===== src/rtl/bpm_link_collector.sv =====
// Collects per-index BPM records into a sample buffer per acquisition cycle and keeps reception stats.
// Optional statistics counters are built only when BPM_COLLECTOR_STATS_EN is defined.
//
// state     | meaning
// ----------+----------------------------------------------------------
// S_IDLE    | waiting for cycleStart
// S_COLLECT | accepting records, timer running
// S_CLOSE   | one-cycle close: cycleDone high, results latched
module bpm_link_collector #(
    parameter int INDEX_WIDTH    = 5,
    parameter int TIMEOUT_CYCLES = 2000
) (
    input  logic                   clk,
    input  logic                   resetn,
    input  logic                   cycleStart,
    input  logic [INDEX_WIDTH:0]   expectedCount,
    input  logic                   inStrobe,
    input  logic [111:0]           inData,
    input  logic                   statusStrobe,
    input  logic [1:0]             statusCode,
    input  logic [INDEX_WIDTH-1:0] readAddress,
    output logic [95:0]            readData,
    output logic                   readValid,
    output logic                   cycleDone,
    output logic                   cycleComplete,
    output logic                   cycleOverrun,
    output logic [INDEX_WIDTH:0]   receivedCount,
    output logic                   busy,
    input  logic                   countersClear,
    output logic [15:0]            statCount0,
    output logic [15:0]            statCount1,
    output logic [15:0]            statCount2,
    output logic [15:0]            statCount3,
    output logic [15:0]            rejectCount
);

    localparam int DEPTH = 1 << INDEX_WIDTH;
    localparam int TW    = $clog2(TIMEOUT_CYCLES + 1);
    localparam logic [TW-1:0] TIMER_LOAD = TW'(TIMEOUT_CYCLES - 1);

    localparam logic [1:0] S_IDLE    = 2'd0;
    localparam logic [1:0] S_COLLECT = 2'd1;
    localparam logic [1:0] S_CLOSE   = 2'd2;

    logic [1:0]             state;
    logic [TW-1:0]          timer;
    logic [DEPTH-1:0]       bitmap;
    logic [DEPTH-1:0]       valid_map;
    logic [INDEX_WIDTH:0]   unique_count;
    logic [INDEX_WIDTH:0]   exp_count;
    logic                   restart_pending;
    logic [INDEX_WIDTH:0]   restart_count;
    logic [95:0]            buffer [DEPTH];

    logic                   start_now;
    logic [INDEX_WIDTH:0]   start_exp;
    logic [INDEX_WIDTH:0]   cur_exp;
    logic [DEPTH-1:0]       base_map;
    logic [INDEX_WIDTH:0]   base_count;
    logic                   in_window;
    logic [15:0]            idx;
    logic [INDEX_WIDTH-1:0] idx_lo;
    logic                   in_range;
    logic                   accept;
    logic                   reject;
    logic [DEPTH-1:0]       idx_onehot;
    logic [DEPTH-1:0]       map_next;
    logic [INDEX_WIDTH:0]   count_next;
    logic                   close_now;
    logic                   close_complete;
    logic                   close_overrun;

    // A start seen in CLOSE (new pulse or one deferred from an overrun) behaves like IDLE + cycleStart.
    always_comb begin
        start_now = 1'b0;
        start_exp = expectedCount;
        if (state == S_IDLE && cycleStart) begin
            start_now = 1'b1;
        end
        if (state == S_CLOSE && (cycleStart || restart_pending)) begin
            start_now = 1'b1;
            if (!cycleStart) begin
                start_exp = restart_count;
            end
        end
    end

    assign cur_exp    = start_now ? start_exp : exp_count;
    assign base_map   = start_now ? '0 : bitmap;
    assign base_count = start_now ? '0 : unique_count;
    assign in_window  = start_now || (state == S_COLLECT);

    assign idx        = inData[111:96];
    assign idx_lo     = idx[INDEX_WIDTH-1:0];
    assign in_range   = ((idx >> INDEX_WIDTH) == 16'd0) && ({1'b0, idx_lo} < cur_exp);
    assign accept     = inStrobe && in_window && in_range && !base_map[idx_lo];
    assign reject     = inStrobe && !accept;
    assign idx_onehot = DEPTH'(1) << idx_lo;
    assign map_next   = base_map | (accept ? idx_onehot : '0);
    assign count_next = base_count + {{INDEX_WIDTH{1'b0}}, accept};

    always_comb begin
        close_now      = 1'b0;
        close_complete = 1'b0;
        close_overrun  = 1'b0;
        if (start_now) begin
            if (count_next == start_exp) begin
                close_now      = 1'b1;
                close_complete = 1'b1;
            end
        end else if (state == S_COLLECT) begin
            if (cycleStart) begin
                close_now     = 1'b1;
                close_overrun = 1'b1;
            end else if (count_next == exp_count) begin
                close_now      = 1'b1;
                close_complete = 1'b1;
            end else if (timer == '0) begin
                close_now = 1'b1;
            end
        end
    end

    always_ff @(posedge clk) begin
        if (!resetn) begin
            state           <= S_IDLE;
            timer           <= '0;
            bitmap          <= '0;
            valid_map       <= '0;
            unique_count    <= '0;
            exp_count       <= '0;
            restart_pending <= 1'b0;
            restart_count   <= '0;
            cycleComplete   <= 1'b0;
            cycleOverrun    <= 1'b0;
            receivedCount   <= '0;
        end else begin
            if (start_now) begin
                exp_count <= start_exp;
                timer     <= TIMER_LOAD;
            end else if (state == S_COLLECT && timer != '0) begin
                timer <= timer - 1'b1;
            end
            if (in_window) begin
                bitmap       <= map_next;
                unique_count <= count_next;
            end
            restart_pending <= 1'b0;
            if (state == S_COLLECT && cycleStart) begin
                restart_pending <= 1'b1;
                restart_count   <= expectedCount;
            end
            if (close_now) begin
                state         <= S_CLOSE;
                cycleComplete <= close_complete;
                cycleOverrun  <= close_overrun;
                receivedCount <= count_next;
                valid_map     <= map_next;
            end else if (start_now) begin
                state <= S_COLLECT;
            end else if (state == S_CLOSE) begin
                state <= S_IDLE;
            end
        end
    end

    // Sample memory is deliberately not reset.
    always_ff @(posedge clk) begin
        if (resetn && accept) begin
            buffer[idx_lo] <= inData[95:0];
        end
    end

    always_ff @(posedge clk) begin
        if (!resetn) begin
            readData  <= '0;
            readValid <= 1'b0;
        end else begin
            readData  <= buffer[readAddress];
            readValid <= valid_map[readAddress];
        end
    end

    assign cycleDone = (state == S_CLOSE);
    assign busy      = (state == S_COLLECT);

`ifdef BPM_COLLECTOR_STATS_EN
    logic [15:0] stat_count [4];
    logic [15:0] reject_count;

    always_ff @(posedge clk) begin
        if (!resetn || countersClear) begin
            for (int i = 0; i < 4; i++) begin
                stat_count[i] <= '0;
            end
            reject_count <= '0;
        end else begin
            if (statusStrobe && stat_count[statusCode] != 16'hFFFF) begin
                stat_count[statusCode] <= stat_count[statusCode] + 16'd1;
            end
            if (reject && reject_count != 16'hFFFF) begin
                reject_count <= reject_count + 16'd1;
            end
        end
    end

    assign statCount0  = stat_count[0];
    assign statCount1  = stat_count[1];
    assign statCount2  = stat_count[2];
    assign statCount3  = stat_count[3];
    assign rejectCount = reject_count;
`else
    logic unused_stats;
    assign unused_stats = ^{countersClear, statusStrobe, statusCode, reject};
    assign statCount0   = '0;
    assign statCount1   = '0;
    assign statCount2   = '0;
    assign statCount3   = '0;
    assign rejectCount  = '0;
`endif

endmodule


===== config.mk =====
export PLATFORM = asap7
export DESIGN_NAME = bpm_link_collector
export DESIGN_NICKNAME = d
export VERILOG_FILES = /design/src/rtl/bpm_link_collector.sv
export SDC_FILE = /design/constraint.sdc
export NUM_CORES = 2
export LEC_CHECK = 0
export ABC_AREA = 1
export BUFFER_PORTS_ARGS = -buffer_cell BUFx2_ASAP7_75t_R
export CORE_MARGIN = 2
export CORE_UTILIZATION = 57
export CORNER = BC
export DETAILED_ROUTE_END_ITERATION = 8
export GPL_ROUTABILITY_DRIVEN = 0
export GPL_TIMING_DRIVEN = 0
export PLACE_DENSITY = 0.88
export SETUP_SLACK_MARGIN = 5.0
export SLEW_MARGIN = 30
export SYNTH_ARGS = -nofsm -noshare
export SYNTH_HDL_FRONTEND = slang
export SYNTH_SLANG_ARGS = --single-unit

===== constraint.sdc =====
# times in ps, capacitances in fF
create_clock -name clk -period 440 [get_ports clk]
set_input_delay 44 -clock clk [delete_from_list [all_inputs] [get_ports clk]]
set_output_delay 44 -clock clk [all_outputs]
set_load 5 [all_outputs]

==> Yosys cells after proc, flatten, opt, wreduce, memory -nomap -nowiden <==
Memories as Yosys holds them, arrays and structs flattened. A register that Yosys moved wholly into a read port is not among the register bits.
Cells that the tools add are included.
{ "classes": {"n_addsub": 2, "multipliers": 0, "div_mod_pow": 0, "n_lt_le_gt_ge": 3, "eq_ne": 4, "shifts": 1, "n_mux": 33, "n_bitwise": 2, "n_reduce_logical": 22} }
{ "op_table": {"columns": ["op", "n"], "rows": [
  ["$mux 32", 2],
  ["$or 32x32->32", 1],
  ["$shl 1x5->32 const A", 1],
  ["$mux 6", 4],
  ["$mux 11", 2],
  ["$mux 1", 20],
  ["$logic_not 16->1", 1],
  ["$eq 6x6->1", 2],
  ["$lt 5x6->1 const B", 2],
  ["$logic_not 11->1", 1],
  ["$reduce_bool 11->1", 1],
  ["$sub 11x1->11 const B", 1],
  ["$bmux 1 s5", 2],
  ["$logic_and 1x1->1", 9],
  ["$add 6x1->6", 1],
  ["$lt 5x6->1", 1],
  ["$mux 2", 3],
  ["$reduce_bool 2->1", 2],
  ["$reduce_or 2->1", 2],
  ["$reduce_bool 3->1", 1],
  ["$eq 2x1->1 const B", 1],
  ["$eq 2x2->1 const B", 1],
  ["$logic_not 1->1", 2],
  ["$logic_not 2->1", 1],
  ["2 further kinds", 3]
]} }
{ "totals": {"ff_bits": 105, "latch_bits": 0, "mem_bits_rw": 3072, "mem_bits_ro": 0, "in_bits": 131, "elab_cells": 82, "mem_count": 1} }
{ "mem_list": {"columns": ["memory", "words", "word_bits", "rd", "rd_ports_with_merged_regs", "write_ports", "line_no", "rtl"], "rows": [
  ["buffer", 32, 96, 1, 1, 1, "53", "logic [95:0] buffer [DEPTH];"]
]} }

==> Longest topological paths before layout <==
{ "logic_depth": {"depth_word": 16, "depth_mapped": 25, "depth_no_buf": 23} }

==> Worst setup path before layout <==
OpenSTA, ideal clock, no wires.
{ "synth_path": {"kind": "reg2reg", "startpoint": "register state[0]", "endpoint": "register valid_map[24]", "setup_ps": 15.4, "arrival_time_ps": 421.5, "t_required_ps": 424.6, "setup_slack_ps": 3.1, "path_stages_with_launch": 26, "n_path_buf": 3, "period_less_slack_ps": 436.9, "cell_sequence": "DFFHQNx1 > BUFx6f > INVx3 > NOR2x2 > NAND2x2 > NAND2x2 > BUFx6f > OAI21x1 > NAND2x1 > INVx1 > AOI21x1 > NOR2x1 > NAND2x1 > NOR2x2 > NOR2x2 > NAND2x2 > OAI21x1 > NAND2x2 > XOR2x1 > NOR2x1 > NAND2x1 > OAI21x1 > AOI21x1 > BUFx6f > AND2x4 > NOR2x2"} }
{ "synth_between": {"elab_cells_between_ends": 30} }
{ "synth_rtl": {"columns": ["element", "line_no", "rtl"], "rows": [
  ["start, declared", "45", "logic [1:0] state;"],
  ["start signal, assigned", "126", "state <= S_IDLE;"],
  ["start signal, assigned", "154", "state <= S_CLOSE;"],
  ["start signal, assigned", "160", "state <= S_COLLECT;"],
  ["$eq 2x2->1 *", null, null],
  ["named net cycleDone", "24", "output logic cycleDone,"],
  ["$logic_and 1x1->1 *", "80", "if (state == S_CLOSE && (cycleStart || restart_pending)) begin"],
  ["$mux 1 or $mux 6 (tied branches)", "80", null],
  ["$mux 32 or $mux 6 (tied branches)", null, null],
  ["$bmux 1 s5 or $lt 5x6->1 (tied branches)", "96, 95", null],
  ["$mux 1 (not written as such) or $logic_and 1x1->1 (tied branches)", "96, 95", null],
  ["$logic_not 1->1 or $logic_and 1x1->1 (tied branches)", "96", "assign accept = inStrobe && in_window && in_range && !base_map[idx_lo];"],
  ["$logic_and 1x1->1", "96", null],
  ["$add 6x1->6", "100", "assign count_next = base_count + {{INDEX_WIDTH{1'b0}}, accept};"],
  ["$eq 6x6->1", "115", "end else if (count_next == exp_count) begin"],
  ["$mux 1", "115", null],
  ["$mux 1", "112", "if (cycleStart) begin"],
  ["$mux 1", "111", "end else if (state == S_COLLECT) begin"],
  ["$mux 1", "106", "if (start_now) begin"],
  ["end signal, assigned", "158", "valid_map <= map_next;"],
  ["end, declared", "48", "logic [DEPTH-1:0] valid_map;"]
]} }
The timed path passes the listed nets; every way through them passes the cells marked *. The select of a mux whose other input is x is not followed.
A chain may end at the register's enable or synchronous reset.

==> Worst setup path after layout <==
{ "layout_path": {"startpoint": "register restart_pending", "endpoint": "memory buffer[16][83]"} }
{ "layout_between": {"elab_chain_cells": 11, "elab_cells_between_ends": 18} }
{ "layout_lines": {"columns": ["element", "line_no", "rtl"], "rows": [
  ["start, declared", "51", "logic restart_pending;"],
  ["start signal, assigned", "132", "restart_pending <= 1'b0;"],
  ["start signal, assigned", "148", "restart_pending <= 1'b0;"],
  ["start signal, assigned", "150", "restart_pending <= 1'b1;"],
  ["$logic_or 1x1->1 *", "80", null],
  ["$logic_and 1x1->1 *", "80", null],
  ["$mux 1 or $mux 6 (tied branches)", "80", null],
  ["$mux 32 or $mux 6 (tied branches)", null, null],
  ["$bmux 1 s5 or $lt 5x6->1 (tied branches)", "96, 95", null],
  ["$mux 1 (not written as such) or $logic_and 1x1->1 (tied branches)", "96, 95", null],
  ["$logic_not 1->1 or $logic_and 1x1->1 (tied branches)", "96", null],
  ["$logic_and 1x1->1 *", "96", null],
  ["$logic_and 1x1->1 *", "169", "if (resetn && accept) begin"],
  ["$mux 1 *", "169", null],
  ["$mux 1 (not written as such) *", "170", "buffer[idx_lo] <= inData[95:0];"],
  ["end, declared", "53", null]
]} }
Every way passes the cells marked *; elsewhere a longest branch is shown, timed or not. The select of a mux whose other input is x is not followed.

==> flow_summary_export.csv <==
group,metric,value,unit
hold_path,hp-class,"in -> reg",
die,row_count,225,
route,drt_wl_total,102000,microns
global_route,gr-usage-all-layers,0.266,
critical_path,crit_end,"buffer[16][83]",
placed_design,placed_cell_area,2170,sq um
timing,fin_crit,468,ps
power_and_ir_drop,vdd_drop_max,6720,uV
critical_path,cp_slowest_cell,"DFFHQNx2",
die,io_pins,318,
global_route,grt_pass1_vias,155000,
clock_network,cts.sinks,3273,
global_route,grt_pass1_wl,126000,microns
yosys,yosysWarnings,1,
global_route,grt_max_degree,28,
critical_path,reg2regPathDepth,19,
power_and_ir_drop,power.density,10500,nW/um^2
timing,setup_slack,-28.2,ps
yosys,netlist_instances,16900,
outcome,outcome,"finished with violations",
critical_path,r2r_slack,-28,ps
route,vias,199000,
yosys,yosys.area.top_type,"DFFHQNx1",
timing,rsz0062_at_grt,"true",
timing,drv_slew,0,
critical_path,worstReg2RegEnd,"buffer[16][83]",
critical_path,cp.arrival,562,ps
clock_network,clk_path_buf_depth,4,
route,drt-pass1-iter-count,9,
yosys,yosysUniqueCellTypes,35,
timing,fmax,2.14,GHz
critical_path,required,534,ps
yosys,synth_area_leaders,"DFFHQNx1 45%, AO21x1 28%, NOR2x1 12%",
die,die_x,65.1,microns
yosys,yosysMostFrequentCell,"AO21x1",
final_layout,fin_util,0.637,
hold_path,hold_depth,7,
yosys,ys.flop_type,"DFFHQNx1",
final_layout,finalInstanceArea,2360,sq um
yosys,seq_area_frac_synth,0.449,
yosys,yosysTopAreaCellShare,0.449,
die,core,3700,sq um
yosys,synth_area,2130,sq um
power_and_ir_drop,leakage,1.51,uW
route,drc_errors,0,
placed_design,io_buffers,227,
critical_path,start_kind,"register",
timing,finalSetupViolCount,1628,
final_layout,drive_gt1_frac,0.206,
yosys,synth.avg_cell_area,0.126,sq um
timing,clock_skew,14.5,ps
route,antenna_left,0,
clock_network,cts.clk_slew.worst_paths,19,ps
clock_network,cts_tree,"built",
critical_path,worst-path-max-fanout,10,
critical_path,path_class,"reg -> reg",
final_layout,finalNetCount,18200,
timing,period_share,1.06,
flow_run,cap_viol_max_count,0,
clock_network,h-tree-depth,4,
final_layout,fill_cells,16400,
yosys,synthTopCellsByCount,"6905 x AO21x1, 3273 x DFFHQNx1, 2954 x NOR2x1",
global_route,gr-total-overflow,0,
route,routedWlPerCell,5.39,microns
timing,worstMarginPinSlew,131,ps
critical_path,path_cells,"INVx1 > NOR2x1 > NOR2x2 > NOR2x2 > BUFx4f > AOI21x1 > OAI21x1 > NAND2x1 > NAND2x1 > OAI21x1 > NOR2x2 > BUFx6f > NAND2x2 > NOR2x1 > AND2x4 > BUFx4f > BUFx3 > NOR2x1 > AO21x1",
yosys,ys_ff_latch,3273,
power_and_ir_drop,finalPower,24800,uW
timing,relSlewSlack,0.590,
clock_network,clockRootBuffer,"BUFx16f",
die,die_h,65.1,microns
die,start_util,0.574,
route,routed_via_density,10.5,
clock_network,cts_buffers,165,
final_layout,diodes,0,
critical_path,worstReg2RegStart,"restart_pending",
critical_path,startpoint,"restart_pending",
clock_network,clk_latency,114,ps
critical_path,cpPeakStageDelay,52,ps
outcome,violations,"setup timing",
critical_path,cp-end-kind,"register",
route,first_iter_violations,8024,
placed_design,dp.cells,17900,
placed_design,hpwl,70000,microns
die,dieArea,4230,sq um
final_layout,fin_cells,18900,
yosys,async_flop_share,0,
final_layout,area_delta_synth_final,11.1,%
timing,hold_viol,0,
[placed cells by master (no fill, tap or decap), types with 39 or more instances in the layout]
cell / count
AND2x2: 62
AND2x4: 56
AND3x1: 377
AO21x1: 6905
AOI21x1: 149
BUFx12f: 111
BUFx2: 2195
BUFx24: 166
BUFx3: 236
BUFx4f: 113
BUFx6f: 134
DFFHQNx1: 3271
INVx1: 489
NAND2x1: 77
NAND3x1: 39
NOR2x1: 2880
NOR2x2: 112
OA21x2: 380
OAI21x1: 153
TIELOx1: 80
[logic make-up (layout without fill, tap and decap cells)]
logic type,count (synthesis),count (layout),share of synthesized area
buf+inv,2269,3565,0.0717
other cells,1,80,0.0000206
compound gates,7669,7669,0.325
simple gates,3651,3653,0.154
xor+xnor,6,6,0.000460
flops,3273,3273,0.449
[stage by stage]
stage / worst slack [ps] / hold slack, ps / setup TNS, ps
floorplan: 6.07 / 43.8 / 0
global placement: -113 / 44.6 / -176766
detailed placement: -118 / 44.7 / -194476
CTS: -3.71 / 0.0563 / -40.9
global route: -26.1 / 13.1 / -17448
finish: -28.2 / 13.6 / -14471
[repair_timing]
item | CTS | global route
setup endpoints to repair | 3078 | 2863
hold buffers | 587 | 0
gates cloned | 7 | 56
endpoints found under the hold margin | 3119 | 0
setup buffers | 45 | 85
pin swaps | 20 | 58
resized for setup | 464 | 636
[layout make-up]
type	count	area, sq um	area share
Tie cell	80	3.50	0.00148
Timing Repair Buffer	1005	82.9	0.0351
Clock inverter	45	6.27	0.00266
Sequential cell	3273	954	0.404
Multi-Input combinational cell	11300	1030	0.434
Tap cell	677	19.7	0.00836
Inverter	498	21.9	0.00929
Buffer	1763	158	0.0668
Clock buffer	254	88.7	0.0376
[where the power goes]
group / internal [uW] / total [uW] / switching (uW)
registers: 11200 / 11300 / 41.2
logic: 1150 / 3030 / 1880
clock network: 6070 / 10500 / 4380
[sequential cells by signal (all words and copies together), names as in the netlist]
register	count
unique_count	6
buffer	3072
cycleComplete	1
exp_count	6
timer	11
receivedCount	6
cycleOverrun	1
restart_pending	1
state	2
valid_map	32
readValid	1
restart_count	6
bitmap	32
readData	96
[worst min path at each step]
stage / from / end / slack (ps)
global placement: buffer[19][51] / buffer[19][51] / 45
finish: inData[40] / buffer[31][40] / 14
detailed placement: buffer[1][18] / buffer[1][18] / 45
floorplan: buffer[15][45] / buffer[15][45] / 44
CTS: inData[39] / buffer[31][39] / 0.06
global route: inData[61] / buffer[30][61] / 13
[per-layer routing]
metal | share of wire | vias up | routed length (microns) | global-route usage
M7 | 0.0095 | - | 973 | 0.0130
M5 | 0.13 | 2563 | 13200 | 0.188
M6 | 0.032 | 291 | 3210 | 0.0217
M3 | 0.37 | 31600 | 38100 | 0.441
M4 | 0.26 | 9327 | 26600 | 0.232
M1 | - | 59100 | - | -
M2 | 0.19 | 95800 | 19800 | 0.455
[worst max-delay path: cells and delay by family (launching register included)]
family | cells | cell delay (ps)
and+or+nand+nor | 10 | 175
buffers and inverters | 5 | 116
AOI/OAI and AO/OA | 4 | 63
DFF | 1 | 52
(Power assumes the default switching activity.)
